===== config.mk =====
export PLATFORM = asap7
export DESIGN_NAME = bram_display_scanner
export DESIGN_NICKNAME = d
export VERILOG_FILES = /design/src/rtl/bram_display_scanner.sv
export SDC_FILE = /design/constraint.sdc
export NUM_CORES = 1
export LEC_CHECK = 0
export BUFFER_PORTS_ARGS = -buffer_cell BUFx2_ASAP7_75t_R
export CORE_ASPECT_RATIO = 1.2
export CORE_MARGIN = 1
export CORE_UTILIZATION = 30
export CORNER = TC
export CTS_BUF_LIST = BUFx4_ASAP7_75t_R BUFx8_ASAP7_75t_R
export CTS_CLUSTER_DIAMETER = 30
export DETAILED_ROUTE_END_ITERATION = 12
export PLACE_DENSITY_LB_ADDON = 0.1
export SYNTH_ARGS = -nofsm -noshare
export SYNTH_HDL_FRONTEND = slang
export SYNTH_SLANG_ARGS = --single-unit

===== constraint.sdc =====
# times in ps, capacitances in fF
create_clock -name CLK100MHZ -period 390 [get_ports CLK100MHZ]
set_input_delay 58.5 -clock CLK100MHZ [delete_from_list [all_inputs] [get_ports CLK100MHZ]]
set_output_delay 58.5 -clock CLK100MHZ [all_outputs]
set_load 1 [all_outputs]

===== src/rtl/bram_display_scanner.sv =====
// Read-side sequencer for a BRAM display port: walks an address window, captures each
// word, and holds it on display_value for DWELL_CYCLES before fetching the next one.
module bram_display_scanner #(
    parameter int ADDR_WIDTH   = 10,
    parameter int DATA_WIDTH   = 32,
    parameter int READ_LATENCY = 1,
    parameter int DWELL_CYCLES = 50000000
) (
    input  logic                  CLK100MHZ,
    input  logic                  CPU_RESETN,
    input  logic                  run,
    input  logic                  pause,
    input  logic                  step,
    input  logic [ADDR_WIDTH-1:0] base_addr,
    input  logic [ADDR_WIDTH-1:0] last_addr,
    output logic                  rd_en,
    output logic [ADDR_WIDTH-1:0] rd_addr,
    input  logic [DATA_WIDTH-1:0] rd_data,
    output logic [DATA_WIDTH-1:0] display_value,
    output logic [ADDR_WIDTH-1:0] word_addr,
    output logic                  word_valid
);

    localparam int CNT_W = $clog2(DWELL_CYCLES + 1);
    localparam logic [CNT_W-1:0] DWELL_LAST = CNT_W'(DWELL_CYCLES - 1);

    if (READ_LATENCY != 1 && READ_LATENCY != 2) begin : g_bad_latency
        $error("bram_display_scanner: READ_LATENCY must be 1 or 2");
    end

    typedef enum logic [2:0] {
        S_IDLE,
        S_ISSUE,
        S_WAIT,
        S_CAPTURE,
        S_HOLD
    } state_t;

    state_t                  state;
    logic [CNT_W-1:0]        dwell_cnt;
    logic                    advance;
    logic [ADDR_WIDTH-1:0]   next_addr;

    // A paused scanner only moves on an explicit step; an unpaused one on dwell expiry.
    always_comb begin
        advance   = (!pause && (dwell_cnt == DWELL_LAST)) || (pause && step);
        next_addr = (rd_addr == last_addr) ? base_addr : rd_addr + ADDR_WIDTH'(1);
    end

    // NOTE: all state and outputs update with non-blocking assignments so every branch
    // below sees the values from the start of the cycle, independent of statement order.
    always_ff @(posedge CLK100MHZ) begin
        if (!CPU_RESETN) begin
            // NOTE: display_value/word_addr are plain registers, not a RAM, so clearing
            // them on reset is cheap and gives the display a defined blank value.
            state         <= S_IDLE;
            rd_en         <= 1'b0;
            rd_addr       <= '0;
            display_value <= '0;
            word_addr     <= '0;
            word_valid    <= 1'b0;
            dwell_cnt     <= '0;
        end else begin
            rd_en      <= 1'b0;
            word_valid <= 1'b0;
            unique case (state)
                S_IDLE: begin
                    if (run) begin
                        rd_addr <= base_addr;
                        rd_en   <= 1'b1;
                        state   <= S_ISSUE;
                    end
                end
                S_ISSUE: begin
                    state <= (READ_LATENCY == 2) ? S_WAIT : S_CAPTURE;
                end
                S_WAIT: begin
                    state <= S_CAPTURE;
                end
                S_CAPTURE: begin
                    display_value <= rd_data;
                    word_addr     <= rd_addr;
                    word_valid    <= 1'b1;
                    dwell_cnt     <= '0;
                    state         <= S_HOLD;
                end
                S_HOLD: begin
                    // Dropping run wins over an advance so no read is left half-issued.
                    if (!run) begin
                        state <= S_IDLE;
                    end else if (advance) begin
                        rd_addr <= next_addr;
                        rd_en   <= 1'b1;
                        state   <= S_ISSUE;
                    end else if (!pause) begin
                        dwell_cnt <= dwell_cnt + CNT_W'(1);
                    end
                end
                default: begin
                    state <= S_IDLE;
                end
            endcase
        end
    end

endmodule


==> results of run 1 <==
-- cells in the final DEF (no fill, tap or decap), types with 2 or more instances in the layout --
master / n
AND2x2: 5
AND3x1: 11
AND4x1: 8
AND5x1: 3
AO21x1: 36
AO32x1: 9
AOI21x1: 6
BUFx2: 110
BUFx3: 6
BUFx4: 9
DFFHQNx1: 83
INVx1: 76
INVx3: 2
INVx4: 2
NAND2x1: 47
NOR2x1: 11
NOR3x1: 2
OA211x2: 49
OA21x2: 16
OA31x2: 2
OAI21x1: 16
OR2x2: 11
OR2x4: 2
OR3x1: 19
OR3x2: 2
OR4x1: 16
OR5x1: 2
XNOR2x2: 8
XOR2x2: 3
-- worst max-delay path, cell delays in order, from the launching register on --
cell and delay (ps):
DFFHQNx1 68, OR4x1 65, OR4x1 70, OR3x1 49, OR4x1 47, OAI21x1 13
OA211x2 28
-- layout make-up --
class / count / area [um^2]
Timing Repair Buffer: 117 / 8.690
Fill cell: 963 / 122.6
Inverter: 76 / 3.324
Clock inverter: 6 / 0.4811
Multi-Input combinational cell: 288 / 29.80
Sequential cell: 83 / 24.20
Clock buffer: 10 / 1.094
Tap cell: 112 / 3.266
-- kinds of logic after synthesis --
logic type	Yosys count	share of synthesized area (%)
flip-flops	83	40.63
buffers and inverters	104	9.349
AO/OA/AOI/OAI	137	25.21
AND/OR/NAND/NOR	140	21.86
XOR/XNOR	11	2.961
-- power breakdown --
group	total [mW]	internal, mW	switching, mW
Sequential	0.305	0.286	0.0185
Combinational	0.140	0.0752	0.0646
Clock	0.149	0.0570	0.0924
Total	0.594	0.418	0.176
-- state kept, by name, indices dropped and copies added, names as in the netlist --
signal and flops:
state 3, dwell_cnt 26, rd_en 1, display_value 32
rd_addr 10, word_valid 1, word_addr 10
-- metal layers --
metal | share of wire (%) | vias up | routed length, um | global-route usage (%)
M5 | 5.5 | 0 | 74 | 2.817
M6 | 0 | 0 | 0 | 0
M1 | - | 1831 | - | -
M7 | 0 | - | 0 | 0
M3 | 47 | 219 | 631 | 12.43
M2 | 41 | 2352 | 544 | 13.83
M4 | 6.7 | 73 | 90 | 1.879
-- Yosys cell counts, types with 9 or more instances --
cell | count | area share (%)
DFFHQNx1 | 83 | 41
AO21x1 | 36 | 5.3
OR4x1 | 16 | 2.7
OA211x2 | 49 | 9.6
OA21x2 | 16 | 2.7
AND3x1 | 11 | 1.6
NAND2x1 | 47 | 6.9
BUFx2 | 22 | 2.7
OAI21x1 | 16 | 3.1
INVx1 | 76 | 5.6
AO32x1 | 9 | 1.8
OR2x2 | 11 | 1.6
OR3x1 | 19 | 2.8
NOR2x1 | 11 | 1.6
-- path summary, 6_finish.rpt --
check | slack, ps | cells after the start | endpoint | start
worst max-delay path | 35 | 6 | dwell_cnt[19]$_SDFFE_PN0P_ | dwell_cnt[1]$_SDFFE_PN0P_
worst min-delay path | 21 | 2 | display_value[15]$_SDFFE_PN0P_ | rd_data[15]
worst max register to register | 35 | 6 | dwell_cnt[19]$_SDFFE_PN0P_ | dwell_cnt[1]$_SDFFE_PN0P_
worst min register to register | 53 | 1 | dwell_cnt[6]$_SDFFE_PN0P_ | dwell_cnt[6]$_SDFFE_PN0P_
==> flow_summary.yaml, run 1 <==
timing:
  fmax_ghz: 2.820
  setup_ws_ps: 35.40
  maxSlewHeadroom_pct: 46.05
  min_period_ps: 354.6
  holdWs_ps: 20.97
  drv_slew: 0
  hold_violations: 0
  setup_viol: 0
  rsz0062_at_grt: "false"
  post-route-period-util_pct: 90.92
  fin_worst_skew_ps: 4.752
  fin_tns_setup_ps: 0
  tightest_slew_ps: 172.6
cells_and_area:
  design_area_um2: 70.86
  instances_no_fill: 692
  drive_above_1_share_pct: 40.17
  nNetsFinal: 632
  antenna_cells: 0
  area_growth_pct: 18.94
  fin_util_pct: 36.62
detailed_routing:
  drc_errors: 0
  ant_nets: 0
  drt_iter0_drc: 83
  drt-pass1-iter-count: 3
  vias_per_cell: 6.467
  routed_wl_um: 1340
  via_count: 4475
  wire_per_inst_um: 1.936
synthesis:
  syn_inst: 475
  yosysSeqAreaShare_pct: 40.63
  async_reset_ff_share_pct: 0
  avgSynthCellArea_um2: 0.1254
  synth_ff_type: "DFFHQNx1"
  syn-num-nets: 532
  ys_ff_latch: 83
  synth_area_um2: 59.57
  ys_types: 31
  yosysWarnings: 1
critical_path:
  start_kind: "flip-flop"
  critical_path_class: "flip-flop to flip-flop"
  required_ps: 443
  crit_arrival_ps: 408
  endpoint_kind: "flip-flop"
  crit_fanout: 10
cts:
  cts_resized: 0
  cts_tree: "built"
  postCtsSetupRepairBufs: 0
  cts_sinks: 83
  clk_latency_ps: 66
  clkTransAtPathRegs_ps: 28
  numCtsBuffers: 9
  htree_levels: 3
  hold_buffers: 0
  cts_root_buffer: "BUFx4"
  clockBufferDepth: 2
power:
  p_leak_nw: 64.61
  p_total_mw: 0.5940
  vdd_drop_max_mv: 1.673
  p_per_area_mw_per_mm2: 8383
die:
  fp.dieH_um: 17.44
  pin_count: 111
  core_um2: 193.5
  die_x_um: 14.86
  std_cell_rows: 56
  start_util_pct: 30.79
  fp.dieArea_um2: 259.2
place:
  place_ws_ps: 37.32
  routabilityCongestion: 0.5137
  place_area_um2: 69.28
  dp_hpwl_um: 959.3
  io_buffers: 110
  dp_cells: 676
run_status:
  status: "finished, final reports clean"
global_routing:
  grt_pass1_wl_um: 2112
  gr-total-overflow: 0
  grt_pass1_vias: 4330
  grt_max_degree: 88
  grt_usage_pct: 6.330
flow_run:
  cap_violations: 0
min_path:
  hp-class: "input port to flip-flop"
No activity file was read; power rests on OpenSTA's default activity.
==> run 2, diff against run 1 <==
--- a/config.mk
+++ b/config.mk
@@ -5,7 +5,7 @@
 export SDC_FILE = /design/constraint.sdc
 export NUM_CORES = 1
 export LEC_CHECK = 0
-export BUFFER_PORTS_ARGS = -buffer_cell BUFx2_ASAP7_75t_R
+export BUFFER_PORTS_ARGS = -buffer_cell BUFx4_ASAP7_75t_R
 export CORE_ASPECT_RATIO = 1.2
 export CORE_MARGIN = 1
 export CORE_UTILIZATION = 30
==> run 2 against run 1 <==
Highest routed layer unchanged. Register-to-register slack improved by 20 ps. Sequential share of layout area fell by 1.4 points. Final area rose by 4.3%. Core utilization rose by 1.6 points. Critical path type unchanged. Global-route usage rose by 0.20 points. Hold slack improved by 7.7 ps. Critical endpoint unchanged. Clock skew fell by 0.54 ps.
==> flow_summary.yaml, run 2 (synthesis results as in run 1) <==
run_status:
  status: "finished, final reports clean"
min_path:
  hp-class: "input port to flip-flop"
cells_and_area:
  multi_input_area_um2: 29.80
  fill_cells: 969
  largest_reg_flops: 32
  reg_top3: "display_value (32), dwell_cnt (26)"
  nNetsFinal: 632
  top_register: "display_value"
  layout_commonest_cell: "BUFx4"
  seq_area_um2: 24.20
  area_growth_pct: 24.11
  mostFrequentLayoutCells: "BUFx4 (119), DFFHQNx1 (83), INVx1 (76), OA211x2 (49), NAND2x1 (47)"
  antenna_cells: 0
  instances_no_fill: 692
  drive_above_1_share_pct: 40.17
power:
  p_per_area_mw_per_mm2: 8137
  p_leak_nw: 71.99
  vdd_drop_max_mv: 1.673
detailed_routing:
  via_count: 4478
  drt_iter0_drc: 87
  drt-pass1-iter-count: 3
  routed_wl_um: 1366
  vias_per_cell: 6.471
  wire_per_inst_um: 1.974
  ant_nets: 0
  drc_errors: 0
timing:
  tightest_slew_ps: 183.8
  fmax_ghz: 2.986
  fin_worst_skew_ps: 4.210
  maxSlewHeadroom_pct: 42.57
  fin_tns_setup_ps: 0
  setup_viol: 0
  drv_slew: 0
  hold_violations: 0
  rsz0062_at_grt: "false"
  post-route-period-util_pct: 85.88
  min_period_ps: 334.9
global_routing:
  grt_max_degree: 88
  grt_pass1_wl_um: 2169
  grt_pass1_vias: 4387
  grt_usage_pct: 6.527
  gr-total-overflow: 0
cts:
  cts_root_buffer: "BUFx4"
  cts_resized: 0
  cts_tree: "built"
  clockBufferDepth: 2
  hold_buffers: 0
  clk_latency_ps: 65
  htree_levels: 3
  clkTransAtPathRegs_ps: 28
  postCtsSetupRepairBufs: 0
  numCtsBuffers: 9
  cts_sinks: 83
die:
  fp.dieArea_um2: 259.2
  std_cell_rows: 56
  die_x_um: 14.86
  fp.dieH_um: 17.44
  pin_count: 111
  core_um2: 193.5
  start_util_pct: 30.79
place:
  dp_cells: 676
  routabilityCongestion: 0.5200
  io_buffers: 110
  dp_hpwl_um: 991.6
critical_path:
  critical_path_class: "flip-flop to flip-flop"
  crit_fanout: 10
  start_kind: "flip-flop"
  required_ps: 443
  endpoint_kind: "flip-flop"
  crit_arrival_ps: 388
flow_run:
  cap_violations: 0
-- run 2: per-layer routing --
layer | GRT usage (%) | part of all wire (%) | wire length, um | up-vias
M7 | 0 | 0 | 0 | -
M6 | 0 | 0 | 0 | 0
M5 | 3.149 | 6.0 | 82 | 0
M4 | 1.533 | 5.6 | 77 | 72
M3 | 12.90 | 47 | 648 | 202
M2 | 14.35 | 41 | 557 | 2373
M1 | - | - | - | 1831
-- run 2: worst paths after layout --
check             slack [ps]  cells past startpoint                      start                              to
setup reg to reg          55                      6  dwell_cnt[8]$_SDFFE_PN0P_      dwell_cnt[19]$_SDFFE_PN0P_
hold / removal            29                      2                rd_data[25]  display_value[25]$_SDFFE_PN0P_
setup / recovery          55                      6  dwell_cnt[8]$_SDFFE_PN0P_      dwell_cnt[19]$_SDFFE_PN0P_
hold reg to reg           54                      1  dwell_cnt[6]$_SDFFE_PN0P_       dwell_cnt[6]$_SDFFE_PN0P_
-- run 2: power breakdown --
| part | internal (mW) | switching (mW) |
|---|---|---|
| registers | 0.286 | 0.0184 |
| clock network | 0.0487 | 0.0917 |
| logic | 0.0918 | 0.0647 |
-- run 2: metrics by stage --
step / power, mW / hold slack, ps / utilization (%) / setup WS [ps] / instance area (um^2)
floorplan: 0.4165 / 51.64 / - / 62.02 / 59.57
global placement: 0.4725 / 55.28 / 37.46 / 58.44 / 72.49
detailed placement: 0.4730 / 54.49 / 37.46 / 55.91 / 72.49
CTS: 0.6083 / 25.01 / 38.21 / 54.56 / 73.94
global route: 0.6242 / 22.72 / 38.21 / 45.86 / 73.94
finish: 0.6016 / 28.67 / 38.21 / 55.05 / 73.94
-- run 2: critical path, stage by stage (launching register included) --
cell,delay (ps)
DFFHQNx1,76
OR4x1,48
OR4x1,63
OR3x1,47
OR4x1,46
OAI21x1,13
OA211x2,28
-- run 2: final cells by class --
cell class | instances | share of cell area [%]
Tap cell | 112 | 4.417
Sequential cell | 83 | 32.74
Multi-Input combinational cell | 288 | 40.31
Timing Repair Buffer | 117 | 16.09
Clock buffer | 9 | 1.242
Clock inverter | 7 | 0.7099
Inverter | 76 | 4.496
==> run 3, diff against run 2 <==
--- a/config.mk
+++ b/config.mk
@@ -10,7 +10,7 @@
 export CORE_MARGIN = 1
 export CORE_UTILIZATION = 30
 export CORNER = TC
-export CTS_BUF_LIST = BUFx4_ASAP7_75t_R BUFx8_ASAP7_75t_R
+export CTS_BUF_LIST = BUFx16f_ASAP7_75t_R
 export CTS_CLUSTER_DIAMETER = 30
 export DETAILED_ROUTE_END_ITERATION = 12
 export PLACE_DENSITY_LB_ADDON = 0.1
==> run 3 against run 2 <==
Critical path depth is the same. Via count decreased by 0.27%. Register-to-register slack improved by 2 ps. Final cell count did not move. Largest power group is now clock. Worst setup slack gained 2.2 ps. Sequential share of layout area is 1.1 points lower. Final area up 3.6%. Hold slack improved by 22 ps. Core utilization is 1.4 points higher. Sequential power increased by 1%. Critical path type unchanged. Global-route usage barely moved.
==> flow_summary.yaml, run 3 (synthesis results as in run 1) <==
cells_and_area:
  layout_commonest_cell: "BUFx4"
  instances_no_fill: 692
  reg_top3: "display_value (32), dwell_cnt (26)"
  largest_reg_flops: 32
  mostFrequentLayoutCells: "BUFx4 (110), DFFHQNx1 (83), INVx1 (76), OA211x2 (49), NAND2x1 (47)"
  area_growth_pct: 28.59
  drive_above_1_share_pct: 40.17
  nNetsFinal: 632
  top_register: "display_value"
  antenna_cells: 0
  fill_cells: 953
  design_area_um2: 76.60
power:
  vdd_drop_max_mv: 2.884
  p_leak_nw: 76.74
  p_per_area_mw_per_mm2: 10320
timing:
  min_period_ps: 332.8
  post-route-period-util_pct: 85.32
  hold_violations: 0
  setup_ws_ps: 57.24
  setup_viol: 0
  drv_slew: 0
  fmax_ghz: 3.005
  tightest_slew_ps: 184.1
  fin_worst_skew_ps: 3.921
  fin_tns_setup_ps: 0
  rsz0062_at_grt: "false"
  maxSlewHeadroom_pct: 42.47
critical_path:
  crit_fanout: 10
  crit_arrival_ps: 367
  start_kind: "flip-flop"
  critical_path_class: "flip-flop to flip-flop"
  required_ps: 425
  endpoint_kind: "flip-flop"
detailed_routing:
  drt_iter0_drc: 78
  ant_nets: 0
  vias_per_cell: 6.454
  drc_errors: 0
  wire_per_inst_um: 1.977
  routed_wl_um: 1368
  drt-pass1-iter-count: 3
  via_count: 4466
cts:
  clk_latency_ps: 48
  cts_resized: 0
  hold_buffers: 0
  cts_tree: "built"
  clkTransAtPathRegs_ps: 12
  numCtsBuffers: 9
  clockBufferDepth: 2
  htree_levels: 3
  postCtsSetupRepairBufs: 0
  cts_sinks: 83
  cts_root_buffer: "BUFx16f"
place:
  dp_hpwl_um: 991.6
  place_ws_ps: 55.91
  routabilityCongestion: 0.5200
  io_buffers: 110
  dp_cells: 676
  place_area_um2: 72.49
run_status:
  status: "finished, final reports clean"
global_routing:
  grt_pass1_wl_um: 2169
  gr-total-overflow: 0
  grt_usage_pct: 6.532
  grt_max_degree: 88
  grt_pass1_vias: 4371
die:
  core_um2: 193.5
  fp.dieArea_um2: 259.2
  die_x_um: 14.86
  fp.dieH_um: 17.44
  start_util_pct: 30.79
  std_cell_rows: 56
  pin_count: 111
flow_run:
  cap_violations: 0
min_path:
  hp-class: "input port to flip-flop"
## run 3: cell types whose count changed in the layout (fill, tap and decap cells not counted)
cell     delta
BUFx16f    +12
BUFx4       -9
INVx4       -3
## run 3: final timing paths
kind              slack, ps  cells after the start                 startpoint                              to
hold / removal           51                      2                rd_data[25]  display_value[25]$_SDFFE_PN0P_
setup / recovery         57                      6  dwell_cnt[8]$_SDFFE_PN0P_      dwell_cnt[19]$_SDFFE_PN0P_
hold reg to reg          54                      1  dwell_cnt[6]$_SDFFE_PN0P_       dwell_cnt[6]$_SDFFE_PN0P_
setup reg to reg         57                      6  dwell_cnt[8]$_SDFFE_PN0P_      dwell_cnt[19]$_SDFFE_PN0P_
## run 3: routing by layer
layer  share of wire, %  global-route usage (%)  wire length [um]  up-vias
M4                  6.3                   1.578                86       69
M3                   48                   12.82               650      224
M1                    -                       -                 -     1831
M6                    0                       0                 0        0
M5                  5.9                   3.149                81        2
M7                    0                       0                 0        -
M2                   40                   14.43               549     2340
## run 3: stage by stage
stage,power (mW),util (%),hold WS (ps)
after global placement,0.4725,37.46,55.28
after detailed placement,0.4730,37.46,54.49
after floorplan,0.4165,-,51.64
after CTS,0.7955,39.59,47.98
after global routing,0.8125,39.59,48.04
final,0.7903,39.59,50.95
## run 3: where the power goes
group          switching (mW)  leakage (nW)  internal, mW
clock network           0.111          6.39         0.213
registers              0.0184          18.3         0.291
logic                  0.0646          52.0        0.0918
total                   0.194          76.7         0.596
## run 3: worst max-delay path: stages, from the launching register on
cell and delay [ps]:
DFFHQNx1 71, OR4x1 48, OR4x1 64, OR3x1 47
OR4x1 46, OAI21x1 13, OA211x2 28
## run 3: cell type report
cell class,count,area (um^2),share of cell area [%]
clock inverter,4,0.2624,0.3426
timing repair buffer,117,11.90,15.53
multi-input combinational,288,29.80,38.90
tap,112,3.266,4.263
sequential,83,24.20,31.59
clock buffer,12,3.849,5.025
inverter,76,3.324,4.340
